[src/rtl/fetch_queue_stage.sv]
// Instruction fetch stage: owns the PC, requests words from the I-cache
// and queues them in a small in-order FIFO for the IF/ID latch.
module fetch_queue_stage #(
  parameter logic [31:0] PC_INIT = 32'h0000_0000,
  parameter int          QDEPTH  = 2
) (
  input  logic        CLK,
  input  logic        RST,
  input  logic        ihit,
  input  logic [31:0] iload,
  output logic        iREN,
  output logic [31:0] iaddr,
  input  logic        redirect,
  input  logic [31:0] redirect_pc,
  input  logic        halt,
  input  logic        id_ready,
  output logic        instr_valid,
  output logic [31:0] instr,
  output logic [31:0] instr_pc,
  output logic [31:0] instr_npc,
  output logic [31:0] fetch_cnt
);

  localparam int PW = $clog2(QDEPTH);
  localparam int CW = PW + 1;
  localparam logic [CW-1:0] FULL = CW'(QDEPTH);

  typedef enum logic {RUN, HALTED} state_t;

  state_t        state;
  state_t        state_nx;
  logic [31:0]   pc;
  logic [PW-1:0] rd_ptr;
  logic [PW-1:0] wr_ptr;
  logic [CW-1:0] count;
  logic [31:0]   q_instr [QDEPTH];
  logic [31:0]   q_pc    [QDEPTH];
  logic          halted;
  logic          push;
  logic          pop;
  logic          flush;

  always_ff @(posedge CLK or posedge RST) begin
    if (RST) state <= RUN;
    else     state <= state_nx;
  end

  // Halt is sticky: only reset leaves HALTED.
  always_comb begin
    state_nx = state;
    halted   = 1'b0;
    unique case (state)
      RUN:     if (halt) state_nx = HALTED;
      HALTED:  halted = 1'b1;
      default: state_nx = RUN;
    endcase
  end

  assign flush = redirect | halt;

  always_comb begin
    iREN = !RST && !halted && !redirect
        && (count < FULL);
    instr_valid = (count != '0) && !redirect
               && !halted;
    push = iREN && ihit && !halt;
    pop  = instr_valid && id_ready;
  end

  assign iaddr     = pc;
  assign instr     = q_instr[rd_ptr];
  assign instr_pc  = q_pc[rd_ptr];
  assign instr_npc = instr_pc + 32'd4;

  // Slots are cleared on reset so the stale head reads as zero.
  always_ff @(posedge CLK or posedge RST) begin
    if (RST) begin
      pc        <= PC_INIT;
      rd_ptr    <= '0;
      wr_ptr    <= '0;
      count     <= '0;
      fetch_cnt <= '0;
      for (int i = 0; i < QDEPTH; i++) begin
        q_instr[i] <= '0;
        q_pc[i]    <= '0;
      end
    end else begin
      if (pop) fetch_cnt <= fetch_cnt + 32'd1;
      if (flush) begin
        rd_ptr <= '0;
        wr_ptr <= '0;
        count  <= '0;
        if (redirect) pc <= redirect_pc;
      end else begin
        if (push) begin
          q_instr[wr_ptr] <= iload;
          q_pc[wr_ptr]    <= pc;
          wr_ptr          <= wr_ptr + PW'(1);
          pc              <= pc + 32'd4;
        end
        if (pop) rd_ptr <= rd_ptr + PW'(1);
        if (push && !pop)
          count <= count + CW'(1);
        else if (pop && !push)
          count <= count - CW'(1);
      end
    end
  end

endmodule
[config.mk]
export PLATFORM = asap7
export DESIGN_NAME = fetch_queue_stage
export DESIGN_NICKNAME = d
export VERILOG_FILES = /design/src/rtl/fetch_queue_stage.sv
export SDC_FILE = /design/constraint.sdc
export NUM_CORES = 1
export LEC_CHECK = 0
export BUFFER_PORTS_ARGS = -buffer_cell BUFx2_ASAP7_75t_R
export CAP_MARGIN = 20
export CORE_AREA = 3 3 20.1 20.3
export CORNER = WC
export DETAILED_ROUTE_END_ITERATION = 10
export DIE_AREA = 0 0 23.1 23.3
export PLACE_DENSITY = 0.8
export SLEW_MARGIN = 40
export SYNTH_ARGS = -nofsm -noshare
export SYNTH_HDL_FRONTEND = slang
export SYNTH_SLANG_ARGS = --single-unit
[constraint.sdc]
# times in ps, capacitances in fF
create_clock -name CLK -period 1390 [get_ports CLK]
set_clock_uncertainty 10 [all_clocks]
set_input_delay 69.5 -clock CLK [delete_from_list [all_inputs] [get_ports CLK]]
set_output_delay 69.5 -clock CLK [all_outputs]
set_load 0.5 [all_outputs]
==> flow_summary.toml, run 1 <==
[place]
io_buffers = 231
dp_cells = 1589
dpl.hpwl_mm = 2.99
place.gp.congestion = 0.544
post-place-ws_ps = 665

[synthesis]
synthCells = 1087
synth_top_area_cell = "DFFASRHQNx1"
synth_area_leaders = "DFFASRHQNx1 (47%), OA21x2 (9.3%), NAND2x1 (8.3%)"
ys_warn_count = 1
synth_cell_types = 31
seq_area_frac_synth_pct = 47.0
postSynthRegisterBits = 197
synth_top_area_share_pct = 47.0
syn_area_per_cell_um2 = 0.146
syn-cell-area_um2 = 159

[clock_tree]
clkTransAtPathRegs_ps = 29
clkSinkCount = 197
ctsLongestPathBuffers = 2
cts.htree.levels = 4
cts.repair.resized = 0
cts_buffers = 17
clk_root_buffer_cell = "BUFx4"
clk_latency_ps = 129
cts_tree = "built"

[floorplanning]
ioPinCount = 232
rows = 63
die_w_um = 23.1
dieArea_um2 = 538
initial_utilization_pct = 54.7
core_area_um2 = 290
dieHeight_um = 23.3

[timing]
setup_viol = 0
tns_ps = 0
tightestPinTransition_ps = 177
slew_violations = 0
fin_crit_sh_pct = 57.4
slew_headroom_pct = 44.6
fin_ws_ps = 593
timing.final.hold_violations = 0
fmax_ghz = 1.25
grt_setup_unrepaired = "no"
final.min_clock_period_ps = 797

[final_layout]
layout-drive-gt1-share_pct = 45.0
nets = 1679
diodes = 0
final_cell_count_no_fill = 1748
area_delta_synth_final_pct = 27.9
utilization_pct = 70.0

[min_path]
worstHoldEndpoint = "iaddr[17]"
hp-class = "in -> reg"
hold_depth = 4
worstHoldStart = "redirect_pc[17]"

[pwr]
switching_share_pct = 29.5
finalPower_uw = 284
internal_power_uw = 198
ir_drop_v = 0.000840
power.leakage_nw = 2320
p_seq_share_pct = 42.9
pwr-share-comb_pct = 20.6
power.density_nw_per_um2 = 1400
power.switching_uw = 83.6
clockPowerShare_pct = 36.5

[setup_path]
cp-start-kind = "flip-flop"
worstSetupEndpointType = "primary output"
worstPathArrival_ps = 718
cpMostUsedCell = "AND2x2"
rrSetupSlack_ps = 747
required_ps = 1311
worst_path_largest_cell_delay_ps = 87
rr_worst_depth = 8
cp_max_fo = 31
cp_slowest_cell = "DFFASRHQNx1"
critPathTopFamily = "simple AND/OR/NAND/NOR gates"
crit_chain = "BUFx5 > BUFx16f > AND2x2 > AO21x1 > INVx1 > AND5x2 > AND3x1 > AND2x2 > XNOR2x2 > BUFx2"
reg2reg_from = "state"
critPathBufInv = 4
r2r_end = "q_instr[54]"
crit_type = "reg -> out"

[grt]
grt_pass1_wl_mm = 6.04
grt_use_total_pct = 8.75
overflow = 0
grt_max_degree = 90
grt_pass1_vias = 10700

[route]
vias = 11900
wl_mm = 3.99
wl_m3_mm = 1.83
postRouteAntennaNets = 0
drc = 0
dr.pass1.iters = 4
drt-initial-drc-count = 272
m2_length_mm = 1.36
avgViaCountPerCell = 6.79
wl_per_cell_um = 2.28
m4_length_um = 637

[flow_run]
maxCapViolCount = 0

[outcome]
outcome = "finished clean"
layout make-up:
class                   count  area (µm²)
fillers                  1456        87.2
flip-flops and latches    197        74.7
multi-input cells         724        74.6
repair buffers            380        31.1
tie cells                 197        8.62
inverters                  92        4.14
clock buffers              20        3.98
well taps                 126        3.67
clock inverters            12        2.30
worst min-delay path, cell delays in order:
cell and delay, ps:
BUFx2 23, BUFx2 26, AND2x2 27, AO21x1 26
registers in the layout, summed over array words and instances (netlist names):
| signal | flops |
|---|---|
| count | 2 |
| fetch_cnt | 32 |
| iaddr | 32 |
| q_instr | 64 |
| q_pc | 64 |
| rd_ptr | 1 |
| state | 1 |
| wr_ptr | 1 |
metal layers:
layer	global-route usage, %	part of all wire, %	vias up
M1	-	-	4414
M4	4.79	16	121
M5	2.33	4.0	0
M6	0	0	0
M2	19.3	34	6499
M3	16.5	46	842
M7	0	0	-
how the worst max path moves through the flow:
stage | from | to | slack (ps) | cells after the start
after floorplan | RST | iREN | 147 | 2
after global placement | rd_ptr | instr_npc[31] | 600 | 9
after detailed placement | rd_ptr | instr_npc[17] | 665 | 10
after CTS | rd_ptr | instr_npc[17] | 525 | 10
after global routing | rd_ptr | instr_npc[17] | 565 | 10
final | rd_ptr | instr_npc[17] | 593 | 10
cell families after synthesis:
logic type	Yosys count	share of synthesized area, %
compound gates	280	18.6
xor+xnor	66	6.70
buf+inv	165	6.01
flops	197	47.0
other cells	1	0.0275
simple gates	378	21.6
cells in the mapped netlist (all sizes together):
library cell    n
AND2           84
AND3           13
AND4            2
AND5            2
AO21           44
AO32            4
AOI21          55
AOI22           6
BUF            73
DFFASRHQN     197
INV            92
NAND2         150
NAND3           2
NOR2           20
NOR3            2
OA21          144
OA211           6
OA22            1
OAI21          16
OAI22           4
OR2            17
OR3            51
OR4            22
OR5            13
TIEHI           1
XNOR2          61
XOR2            5
stage by stage:
| step | hold slack [ps] | area [µm²] |
|---|---|---|
| final | 8.68 | 203 |
| after global routing | 1.10 | 203 |
| after CTS | 1.93 | 200 |
| after detailed placement | 89.4 | 186 |
| after global placement | 87.5 | 183 |
| after floorplan | 69.4 | 167 |
power groups by stage:
stage / logic [mW] / clock network, mW / registers [mW]
2_1_floorplan: 0.0358 / 0 / 0.125
3_3_place_gp: 0.0523 / 0 / 0.124
3_5_place_dp: 0.0535 / 0 / 0.124
4_1_cts: 0.0581 / 0.104 / 0.122
5_1_grt: 0.0623 / 0.108 / 0.122
6_report: 0.0585 / 0.103 / 0.122
what timing repair did:
item,4_1_cts,5_1_grt
hold buffers,113,6
endpoints found under the hold margin,147,11
setup buffers,0,0
cell usage in the layout (no fill, tap or decap), drive strengths merged, types with 6 or more instances in the layout:
master,Yosys,layout
AND2,84,84
OAI21,16,16
OR4,22,22
TIEHI,1,197
OR3,51,51
AND3,13,13
OR5,13,13
OR2,17,17
AOI22,6,6
OA211,6,6
BUF,73,400
XNOR2,61,61
DFFASRHQN,197,197
NOR2,20,20
AOI21,55,55
AO21,44,44
NAND2,150,150
INV,92,99
OA21,144,144
Power figures use the tool's default switching activity.
==> run 2, diff against run 1 <==
--- a/config.mk
+++ b/config.mk
@@ -7,11 +7,11 @@
 export LEC_CHECK = 0
 export BUFFER_PORTS_ARGS = -buffer_cell BUFx2_ASAP7_75t_R
 export CAP_MARGIN = 20
-export CORE_AREA = 3 3 20.1 20.3
+export CORE_AREA = 3 3 20.8 21
 export CORNER = WC
 export DETAILED_ROUTE_END_ITERATION = 10
-export DIE_AREA = 0 0 23.1 23.3
-export PLACE_DENSITY = 0.8
+export DIE_AREA = 0 0 23.8 24
+export PLACE_DENSITY = 0.77
 export SLEW_MARGIN = 40
 export SYNTH_ARGS = -nofsm -noshare
 export SYNTH_HDL_FRONTEND = slang
==> constraint.sdc (replaced) <==
# times in ps, capacitances in fF
create_clock -name CLK -period 720 [get_ports CLK]
set_clock_uncertainty 10 [all_clocks]
set_input_delay 36 -clock CLK [delete_from_list [all_inputs] [get_ports CLK]]
set_output_delay 36 -clock CLK [all_outputs]
set_load 0.5 [all_outputs]
==> flow_summary.toml, run 2 (same netlist as run 1, synthesis figures left out) <==
[outcome]
outcome = "finished clean"

[route]
vias = 12700
drt-initial-drc-count = 243
wl_per_cell_um = 2.25
wl_mm = 4.21
postRouteAntennaNets = 0
avgViaCountPerCell = 6.77
drc = 0
dr.pass1.iters = 4

[timing]
fmax_ghz = 1.43
fin_ws_ps = 20.7
slew_violations = 0
timing.final.hold_violations = 0
setup_viol = 0
slew_headroom_pct = 42.5
grt_setup_unrepaired = "yes"
tightestPinTransition_ps = 184
fin_crit_sh_pct = 97.1
final.min_clock_period_ps = 699

[place]
dpl.hpwl_mm = 3.12
dp_cells = 1595
place.gp.congestion = 0.583
io_buffers = 231
post-place-ws_ps = 103

[min_path]
hp-class = "in -> reg"
hold_depth = 6
worstHoldEndpoint = "iaddr[21]"
worstHoldStart = "redirect_pc[21]"

[grt]
use_m3_pct = 16.7
m4_usage_pct = 4.11
grt_pass1_vias = 11500
grt_use_total_pct = 8.71
overflow = 0
use_m2_pct = 19.2
grt_max_degree = 88
busiest_layer = "M2"
grt_pass1_wl_mm = 6.41

[floorplanning]
initial_utilization_pct = 50.9
core_area_um2 = 312
dieHeight_um = 24
dieArea_um2 = 571
die_w_um = 23.8
rows = 65
ioPinCount = 232

[setup_path]
reg2reg_from = "state"
rr_worst_depth = 7
crit_type = "reg -> out"
worstPathArrival_ps = 653
rrSetupSlack_ps = 106
worstSetupEndpointType = "primary output"
cp-start-kind = "flip-flop"
r2r_end = "q_instr[61]"
required_ps = 674
cp_max_fo = 21

[clock_tree]
cts.htree.levels = 4
clkTransAtPathRegs_ps = 29
cts_buffers = 17
clk_latency_ps = 130
clk_root_buffer_cell = "BUFx4"
cts_tree = "built"
clkSinkCount = 197
ctsLongestPathBuffers = 2

[final_layout]
reg_top3 = "q_instr (64), q_pc (64)"
area_delta_synth_final_pct = 32.1
final_cell_count_no_fill = 1873
diodes = 0
layout-drive-gt1-share_pct = 49.0
final_cell_mix = "BUFx2 (480), DFFASRHQNx1 (197), TIEHIx1 (197)"
mostFrequentLayoutCell = "BUFx2"
nets = 1800

[pwr]
pwr-share-comb_pct = 22.3
power.leakage_nw = 2390
clockPowerShare_pct = 34.6
switching_share_pct = 29.7
ir_drop_v = 0.00136
power.density_nw_per_um2 = 2590
p_seq_share_pct = 43.1
power.switching_uw = 161
internal_power_uw = 380

[flow_run]
maxCapViolCount = 0
[run 2: cell types whose count changed in the layout (fill, tap and decap cells not counted), sizes merged]
cell / change
INV: +3
CKINVDC: -3
BUF: +121
[run 2: timing repair]
action | 4_1_cts | 5_1_grt
resized for setup | 3 | 12
pin swaps | 0 | 1
endpoints found under the hold margin | 196 | 6
setup buffers | 1 | 3
cloned | 0 | 0
hold buffers | 234 | 6
endpoints found under the setup margin | 9 | 6
[run 2: worst max-delay path by stage]
stage | startpoint | endpoint | slack (ps) | cells after the start
2_1_floorplan | RST | iREN | 64 | 2
3_3_place_gp | rd_ptr | instr_npc[17] | 113 | 9
3_5_place_dp | rd_ptr | instr_npc[17] | 103 | 9
4_1_cts | rd_ptr | instr_npc[29] | 0.3 | 9
5_1_grt | rd_ptr | instr_npc[24] | -3 | 9
6_report | rd_ptr | instr_npc[24] | 21 | 9
[run 2: power groups by stage]
stage,logic (mW),registers (mW),clock network (mW)
6_report,0.121,0.234,0.188
5_1_grt,0.129,0.235,0.198
4_1_cts,0.119,0.234,0.191
3_5_place_dp,0.102,0.239,0
3_3_place_gp,0.100,0.239,0
2_1_floorplan,0.0680,0.239,0
[run 2: final cells by class]
class | count | area (µm²)
Fill cell | 1603 | 102
Multi-Input combinational cell | 724 | 74.8
Sequential cell | 197 | 74.7
Timing Repair Buffer | 501 | 38.4
Tie cell | 197 | 8.62
Inverter | 92 | 4.20
Tap cell | 130 | 3.79
Clock buffer | 20 | 3.72
Clock inverter | 12 | 1.57
[run 2: worst max-delay path, cell delays in order, from the launching register on]
cell and delay [ps]:
DFFASRHQNx1 97, BUFx3 44, INVx5 33, AO21x1 47, INVx1 32, AND5x2 81, BUFx2 42, AND3x1 53
XNOR2x2 61, BUFx2 32
[run 2: stage by stage]
step / area (µm²) / hold WS [ps] / power, mW / util, % / setup TNS (ps)
global placement: 184 / 60.9 / 0.340 / 59.2 / 0
CTS: 208 / 0.0233 / 0.544 / 66.7 / 0
finish: 210 / 6.46 / 0.544 / 67.3 / 0
detailed placement: 185 / 61.3 / 0.342 / 59.5 / 0
floorplan: 167 / 35.9 / 0.307 / - / 0
global route: 210 / 1.75 / 0.562 / 67.3 / -3.97
[run 2: layer usage]
layer | wire length, µm | share of wire [%]
M7 | 0 | 0
M6 | 0 | 0
M5 | 192 | 4.6
M3 | 1980 | 47
M2 | 1470 | 35
M4 | 568 | 13
